**config.mk**
```make
export PLATFORM = ihp-sg13g2
export DESIGN_NAME = adder_share_arbiter
export DESIGN_NICKNAME = d
export VERILOG_FILES = /design/src/rtl/adder_share_arbiter.sv
export SDC_FILE = /design/constraint.sdc
export NUM_CORES = 1
export LEC_CHECK = 0
export ABC_AREA = 1
export BUFFER_PORTS_ARGS = -buffer_cell sg13g2_buf_2
export CAP_MARGIN = 10
export CORE_MARGIN = 20
export CORE_UTILIZATION = 60
export DETAILED_ROUTE_END_ITERATION = 6
export PLACE_DENSITY = 0.89
export SYNTH_ARGS = -nofsm -noshare
export SYNTH_HDL_FRONTEND = slang
export SYNTH_SLANG_ARGS = --single-unit
```
**constraint.sdc**
```tcl
create_clock -name clk -period 5.9 [get_ports clk]
set_input_delay 0.59 -clock clk [delete_from_list [all_inputs] [get_ports clk]]
set_output_delay 0.59 -clock clk [all_outputs]
set_load 0.1 [all_outputs]
```
**src/rtl/adder_share_arbiter.sv**
```systemverilog
// Round-robin arbiter sharing one registered 16-bit ripple-carry adder among
// NUM_REQ requesters; results return tagged with the owner's ID.
//
// state | meaning
// IDLE  | waiting for any req; grants round-robin from r_ptr
// EXEC  | operands registered, ack pulse high, adder evaluating
// DONE  | result held valid until result_ready

module adder_16bit (
  input  logic [15:0] i_a,
  input  logic [15:0] i_b,
  input  logic        i_cin,
  output logic [15:0] o_sum,
  output logic        o_cout
);
  logic [16:0] w_c;

  assign w_c[0] = i_cin;

  for (genvar i = 0; i < 16; i++) begin : g_fa
    assign o_sum[i]   = i_a[i] ^ i_b[i] ^ w_c[i];
    assign w_c[i + 1] = (i_a[i] & i_b[i]) | (w_c[i] & (i_a[i] ^ i_b[i]));
  end

  assign o_cout = w_c[16];
endmodule

module adder_share_arbiter #(
  parameter int NUM_REQ = 4,
  parameter int ID_W    = 2
) (
  input  logic                    clk,
  input  logic                    rst,
  input  logic [NUM_REQ-1:0]      req,
  input  logic [16*NUM_REQ-1:0]   a_in,
  input  logic [16*NUM_REQ-1:0]   b_in,
  input  logic [NUM_REQ-1:0]      cin_in,
  output logic [NUM_REQ-1:0]      ack,
  output logic                    result_valid,
  input  logic                    result_ready,
  output logic [15:0]             result_sum,
  output logic                    result_overflow,
  output logic [ID_W-1:0]         result_id,
  output logic                    busy
);
  localparam int PTR_W = (NUM_REQ > 1) ? $clog2(NUM_REQ) : 1;

  typedef enum logic [1:0] {IDLE, EXEC, DONE} state_t;

  state_t              r_state;
  state_t              w_state_nxt;
  logic [PTR_W-1:0]    r_ptr;
  logic [ID_W-1:0]     r_gid;
  logic [15:0]         r_op_a;
  logic [15:0]         r_op_b;
  logic                r_op_cin;
  logic [NUM_REQ-1:0]  r_ack;
  logic                r_valid;
  logic [15:0]         r_sum;
  logic                r_ovf;
  logic [ID_W-1:0]     r_id;

  logic                w_found;
  logic [PTR_W-1:0]    w_gnt;
  logic [PTR_W-1:0]    w_ptr_nxt;
  logic [NUM_REQ-1:0]  w_onehot;
  logic [15:0]         w_sel_a;
  logic [15:0]         w_sel_b;
  logic                w_sel_cin;
  logic [15:0]         w_sum;
  logic                w_cout;
  int                  w_idx;

  // Search from r_ptr upward; the wrap subtracts rather than masks so that
  // non-power-of-2 requester counts stay in range.
  always_comb begin
    w_found   = 1'b0;
    w_gnt     = '0;
    w_onehot  = '0;
    w_sel_a   = '0;
    w_sel_b   = '0;
    w_sel_cin = 1'b0;
    w_idx     = 0;
    for (int i = 0; i < NUM_REQ; i++) begin
      w_idx = int'(r_ptr) + i;
      if (w_idx >= NUM_REQ) w_idx = w_idx - NUM_REQ;
      if (!w_found && req[w_idx]) begin
        w_found          = 1'b1;
        w_gnt            = PTR_W'(w_idx);
        w_onehot[w_idx]  = 1'b1;
        w_sel_a          = a_in[w_idx*16 +: 16];
        w_sel_b          = b_in[w_idx*16 +: 16];
        w_sel_cin        = cin_in[w_idx];
      end
    end
  end

  assign w_ptr_nxt = (w_gnt == PTR_W'(NUM_REQ - 1)) ? '0 : w_gnt + 1'b1;

  adder_16bit u_adder (
    .i_a    (r_op_a),
    .i_b    (r_op_b),
    .i_cin  (r_op_cin),
    .o_sum  (w_sum),
    .o_cout (w_cout)
  );

  always_comb begin
    w_state_nxt = r_state;
    case (r_state)
      IDLE:    if (w_found) w_state_nxt = EXEC;
      EXEC:    w_state_nxt = DONE;
      DONE:    if (result_ready) w_state_nxt = IDLE;
      default: w_state_nxt = IDLE;
    endcase
  end

  always_ff @(posedge clk) begin
    if (rst) begin
      r_state  <= IDLE;
      r_ptr    <= '0;
      r_gid    <= '0;
      r_op_a   <= '0;
      r_op_b   <= '0;
      r_op_cin <= 1'b0;
      r_ack    <= '0;
      r_valid  <= 1'b0;
      r_sum    <= '0;
      r_ovf    <= 1'b0;
      r_id     <= '0;
    end else begin
      r_state <= w_state_nxt;
      case (r_state)
        IDLE: begin
          if (w_found) begin
            r_op_a   <= w_sel_a;
            r_op_b   <= w_sel_b;
            r_op_cin <= w_sel_cin;
            r_gid    <= ID_W'(w_gnt);
            r_ack    <= w_onehot;
            r_ptr    <= w_ptr_nxt;
          end
        end
        EXEC: begin
          r_sum   <= w_sum;
          r_ovf   <= w_cout;
          r_id    <= r_gid;
          r_valid <= 1'b1;
          r_ack   <= '0;
        end
        DONE: begin
          if (result_ready) r_valid <= 1'b0;
        end
        default: ;
      endcase
    end
  end

  assign ack             = r_ack;
  assign result_valid    = r_valid;
  assign result_sum      = r_sum;
  assign result_overflow = r_ovf;
  assign result_id       = r_id;
  assign busy            = (r_state != IDLE);
endmodule

```
==> results of run 1 <==
==> sequential cells by signal (all words and copies together), names as in the netlist <==
name	flops
r_gid	2
result_sum	16
r_state	2
r_op_b	16
r_ptr	2
result_overflow	1
ack	4
r_op_cin	1
result_valid	1
r_op_a	16
result_id	2
==> synth_stat cells, types with 2 or more instances <==
library cell,count
mux2_1,29
nand2_1,166
nand2_2,33
a221oi_1,9
and2_1,2
nand2b_1,17
nor4_1,17
nor2_1,44
o21ai_1,84
inv_2,4
nor3_1,18
xnor2_1,15
xor2_1,15
nor2b_1,31
a22oi_1,15
dfrbpq_1,63
a21oi_1,135
nand3_1,9
inv_1,29
buf_1,50
a21o_1,2
buf_2,5
==> power by group through the flow <==
stage	Clock, mW	Combinational, mW	Sequential, mW
final	0.323	1.31	0.877
after floorplan	0	0.841	0.987
after CTS	0.327	1.28	0.876
after global routing	0.344	1.42	0.888
after global placement	0	1.25	0.876
after detailed placement	0	1.27	0.879
==> area by class of cell <==
class	instances	area (µm²)	share of cell area
inverter	33	187	0.0152
sequential	63	3090	0.251
tie	63	457	0.0372
multi-input combinational	644	6080	0.495
clock inverter	1	5.44	0.000443
timing repair buffer	244	2070	0.168
clock buffer	17	392	0.0319
==> per-layer routing <==
layer	part of all wire	global-route usage	wire length, µm
Metal4	0.043	0	1110
Metal2	0.48	0.296	12400
Metal5	0.0017	0	44
Metal3	0.48	0.209	12500
==> worst max-delay path by stage <==
| stage | end | slack (ns) |
|---|---|---|
| after floorplan | r_op_cin | 4.05 |
| after global placement | r_op_b[9] | 3.56 |
| after detailed placement | r_op_b[10] | 3.50 |
| after CTS | r_op_b[10] | 3.58 |
| after global routing | r_op_b[11] | 3.29 |
| final | r_op_b[11] | 3.53 |
==> metrics by stage <==
step	power (mW)	util	setup slack, ns	cells
global route	2.65	0.771	3.29	1065
global placement	2.13	0.746	3.56	1047
floorplan	1.83	-	4.05	860
detailed placement	2.15	0.746	3.50	1047
CTS	2.49	0.771	3.58	1065
finish	2.51	0.771	3.53	1065
==> cells by family after synthesis <==
family,Yosys count,synth area share
simple gates,339,0.285
compound gates,246,0.237
xor+xnor,30,0.0444
mux,29,0.0536
buf+inv,90,0.0646
other cells,1,0.000740
flops,63,0.315
==> worst max-delay path, stage by stage, from the launching register on <==
cell and delay (ns):
dfrbpq_1 0.23, buf_1 0.18, inv_2 0.09, nor2_1 0.11, nor2_1 0.12, nand2b_1 0.08
inv_1 0.04, nor2_1 0.05, inv_1 0.08, nor4_2 0.24, nand2_2 0.25, nand2_2 0.12
buf_1 0.18, buf_1 0.18, nand2b_1 0.08, o21ai_1 0.07, nor4_1 0.09, nor2_1 0.05
==> impl_metrics.csv, run 1 <==
group,metric,value,unit
timing,period_needed,2.37,ns
clock_network,root_buffer,"buf_4",
hold_path,holdPathEnd,"result_id[1]",
global_route,grt_overflow,0,
die,rows,33,
detailed_routing,drtPass1Iterations,4,
timing,fin_crit_sh,0.401,
detailed_routing,num_vias,6293,
outcome,violations,"fanout limit",
detailed_routing,drtAntennaViolNets,0,
clock_network,cts_hold_buf,0,
clock_network,cts_resized,0,
power_and_ir_drop,p_clk_frac,0.129,
power_and_ir_drop,comb_power_share,0.522,
timing,hold_viol,0,
logic_synthesis,yosys.area.top_type_share,0.315,
logic_synthesis,synth-seq-cells,63,
worst_setup_path,cp-end-kind,"register",
worst_setup_path,r2r_end,"r_op_b[11]",
power_and_ir_drop,switching_share,0.424,
global_route,grt_pass1_vias,6176,
power_and_ir_drop,power.leakage,293,nW
clock_network,cts_tree,"built",
worst_setup_path,cp.required,6.11,ns
power_and_ir_drop,p_switching,1.06,mW
die,tap_cells,0,
worst_setup_path,critPathLaunch,"r_ptr[0]",
finish,mostFrequentLayoutCells,"166 x nand2_1, 163 x buf_2, 135 x a21oi_1",
timing,fin_worst_skew,0.00305,ns
detailed_routing,drt-initial-drc-count,310,
logic_synthesis,netlist_instances,798,
timing,setup_viol,0,
hold_path,hold_class,"register to register",
placed_design,hpwl,21.6,mm
worst_setup_path,worstPathMaxFanout,8,
die,initial_core_util,0.616,
detailed_routing,wl,26.0,mm
placed_design,place.gp.congestion,0.629,
global_route,grt_pass1_wl,39.9,mm
hold_path,min_from,"r_gid[1]",
timing,rsz0062_at_grt,"no",
finish,diodes,0,
detailed_routing,wl_per_cell,24.4,µm
timing,slew_headroom,0.851,
die,die_h,168,µm
timing,worstMarginPinSlew,0.374,ns
die,core_area,15900,µm²
logic_synthesis,synthesis.area,9810,µm²
clock_network,path_clk_slew,0.03,ns
die,die_area,28200,µm²
finish,layout-drive-gt1-share,0.207,
power_and_ir_drop,peakVddDrop,3380,µV
finish,syn_to_final_growth,25.2,%
clock_network,clock_latency,0.34,ns
logic_synthesis,synth_top_cell_by_area,"dfrbpq_1",
power_and_ir_drop,internal_power,1.44,mW
worst_setup_path,rr_worst_depth,17,
die,ioPinCount,164,
power_and_ir_drop,pwr-share-seq,0.350,
placed_design,dpl-instance-area,11900,µm²
worst_setup_path,regToRegSetupSlack,3.53,ns
power_and_ir_drop,power_density,204,nW/µm²
clock_network,numCtsBuffers,17,
placed_design,portBuffers,163,
logic_synthesis,synthTopCellsByArea,"dfrbpq_1 31%, a21oi_1 12%, nand2_1 12%, o21ai_1 7.8%, mux2_1 5.4%",
global_route,antenna_found_initial,0,
die,die-width,168,µm
timing,slew_viol_final,0,
detailed_routing,drcViolationCount,0,
logic_synthesis,syn_avg_cell_area,12.3,µm²
worst_setup_path,r2r-start,"r_ptr[0]",
finish,fillers,804,
global_route,grt_usage,0.124,
finish,layout_commonest_cell,"nand2_1",
timing,whs,0.297,ns
clock_network,clock_tree.buffer_depth,2,
detailed_routing,via_per_inst,5.91,
hold_path,min_path_cells,2,
logic_synthesis,ys_warn_count,1,
timing,timing.fmax,423,MHz
clock_network,postCtsSetupRepairBufs,0,
logic_synthesis,yosysSeqAreaShare,0.315,
logic_synthesis,synth_cell_types,28,
finish,design_area,12300,µm²
logic_synthesis,ys.flop_type,"dfrbpq_1",
clock_network,h-tree-depth,4,
outcome,outcome,"complete, but fails checks",
timing,drv_fanout,1,
global_route,grt_max_degree,17,
clock_network,clock_sinks,63,
finish,layout.nets,1205,
worst_setup_path,start_kind,"register",
timing,setup_tns,0,ns
worst_setup_path,arrival,2.58,ns
worst_setup_path,crit_type,"register to register",
flow_run,drv_cap,0,
Note: power is estimated with default switching activity, not from simulation.
==> run 2: changes to the inputs <==
- CORE_UTILIZATION: 60 -> 50
- PLACE_DENSITY: 0.89 -> 0.79
- clock period: 5.9 -> 2.1 ns (I/O delays scaled with it)
==> run 2 against run 1 <==
The run still ends with fanout limit unresolved; sequential power rose to 2.8 times the previous value; non-clock buffer count up 22; cell count up 2.1%; die area up 15%; sequential cell count unchanged; first-iteration DRC count up 19%; count of clock-buffer cells in the layout unchanged; via count down 0.57%; design area up 4.9%; worst setup slack worse by 3.4 ns; global-route usage down 1.9 points; combinational power rose to 2.9 times the previous value; critical path type unchanged; largest cell class unchanged; largest power group unchanged.
==> impl_metrics.csv, run 2 (synthesis results as in run 1) <==
group,metric,value,unit
timing,period_needed,1.98,ns
finish,diodes,0,
timing,worstMarginPinSlew,0.372,ns
finish,syn_to_final_growth,31.3,%
power_and_ir_drop,power.leakage,448,nW
worst_setup_path,cp-end-kind,"register",
timing,hold_viol,0,
placed_design,hpwl,21.3,mm
die,die_area,32400,µm²
finish,fin_cells,1087,
clock_network,h-tree-depth,4,
timing,fin_worst_skew,0.00717,ns
timing,setup_ws,0.119,ns
die,tap_cells,0,
detailed_routing,drtPass1Iterations,4,
clock_network,clock_sinks,63,
placed_design,place.gp.congestion,0.607,
timing,slew_viol_final,0,
clock_network,clock_latency,0.29,ns
global_route,antenna_found_initial,0,
global_route,grt_pass1_wl,39.6,mm
power_and_ir_drop,power_density,610,nW/µm²
timing,drv_fanout,1,
global_route,grt_pass1_vias,6192,
timing,setup_viol,0,
finish,fillers,1054,
detailed_routing,drcViolationCount,0,
finish,layout-drive-gt1-share,0.216,
placed_design,pre_cts_ws,0.0789,ns
global_route,grt_usage,0.105,
global_route,grt_overflow,0,
worst_setup_path,start_kind,"register",
detailed_routing,route.metal3.wl,12.1,mm
finish,layout.nets,1227,
timing,slew_headroom,0.852,
clock_network,root_buffer,"buf_8",
hold_path,hold_class,"primary input to register",
timing,rsz0062_at_grt,"yes",
die,die-width,180,µm
detailed_routing,wl,25.8,mm
clock_network,path_clk_slew,0.03,ns
worst_setup_path,critPathSlowestCell,"dfrbpq_2",
detailed_routing,via_per_inst,5.76,
detailed_routing,drtAntennaViolNets,0,
finish,layout_commonest_cell,"buf_2",
outcome,violations,"fanout limit",
worst_setup_path,arrival,2.15,ns
finish,design_area,12900,µm²
placed_design,portBuffers,163,
worst_setup_path,crit_type,"register to register",
timing,timing.fmax,505,MHz
detailed_routing,num_vias,6257,
die,die_h,180,µm
clock_network,cts_tree,"built",
finish,mostFrequentLayoutCells,"167 x buf_2, 166 x nand2_1, 134 x a21oi_1",
flow_run,drv_cap,0,
die,core_area,19000,µm²
die,ioPinCount,164,
clock_network,cts_hold_buf,0,
placed_design,dp_cells,1061,
worst_setup_path,cpPeakStageDelay,0.19,ns
worst_setup_path,worstPathMaxFanout,3,
global_route,grt_max_degree,17,
clock_network,numCtsBuffers,17,
power_and_ir_drop,peakVddDrop,9010,µV
worst_setup_path,path_common_cell,"nand2_2",
detailed_routing,drt-initial-drc-count,368,
finish,finish.utilization,0.678,
outcome,outcome,"complete, but fails checks",
detailed_routing,wl_metal4,1.11,mm
timing,fin_crit_sh,0.943,
die,initial_core_util,0.516,
clock_network,clock_tree.buffer_depth,2,
timing,setup_tns,0,ns
placed_design,dpl-instance-area,12000,µm²
detailed_routing,drt-metal2-wl,12.6,mm
detailed_routing,wl_per_cell,23.7,µm
power_and_ir_drop,total_power,7.86,mW
timing,whs,0.0968,ns
worst_setup_path,cp.required,2.27,ns
die,rows,36,
-- run 2: cell count changes in the layout (fill, tap and decap cells not counted), sizes merged --
cell | before | now
buf | 261 | 283
-- run 2: what timing repair did --
item | CTS | global route
endpoints found under the setup margin | 0 | 18
resized for setup | 0 | 10
setup buffers | 0 | 8
endpoints found under the hold margin | 0 | 0
-- run 2: area by class of cell --
cell class | instances | area, µm² | share of cell area
Clock buffer | 17 | 749 | 0.0582
Sequential cell | 63 | 3090 | 0.240
Clock inverter | 1 | 5.44 | 0.000423
Multi-Input combinational cell | 644 | 6130 | 0.476
Inverter | 33 | 192 | 0.0149
Tie cell | 63 | 457 | 0.0355
Timing Repair Buffer | 266 | 2260 | 0.175
-- run 2: where the power goes --
| group | internal [mW] | switching [mW] | total [mW] |
|---|---|---|---|
| combinational | 1.37 | 2.47 | 3.84 |
| sequential | 2.21 | 0.233 | 2.45 |
| clock | 1.14 | 0.427 | 1.57 |
-- run 2: final timing paths --
path,startpoint,endpoint,slack [ns],cells after the start
setup / recovery,r_op_a[0],result_sum[15],0.12,33
hold reg to reg,r_gid[1],result_id[1],0.30,2
setup reg to reg,r_op_a[0],result_sum[15],0.12,33
hold / removal,rst,r_gid[0],0.1,2
-- run 2: critical path: cells and delay by family, from the launching register on --
| family | cells | cell delay [ns] |
|---|---|---|
| compound gates | 2 | 0.17 |
| flops | 1 | 0.19 |
| simple gates | 31 | 1.51 |
-- run 2: routing by layer --
layer	up-vias	share of wire	global-route usage
Metal1	3267	-	-
Metal4	3	0.043	0.00165
Metal2	2811	0.49	0.254
Metal5	-	0.00043	0
Metal3	176	0.47	0.175
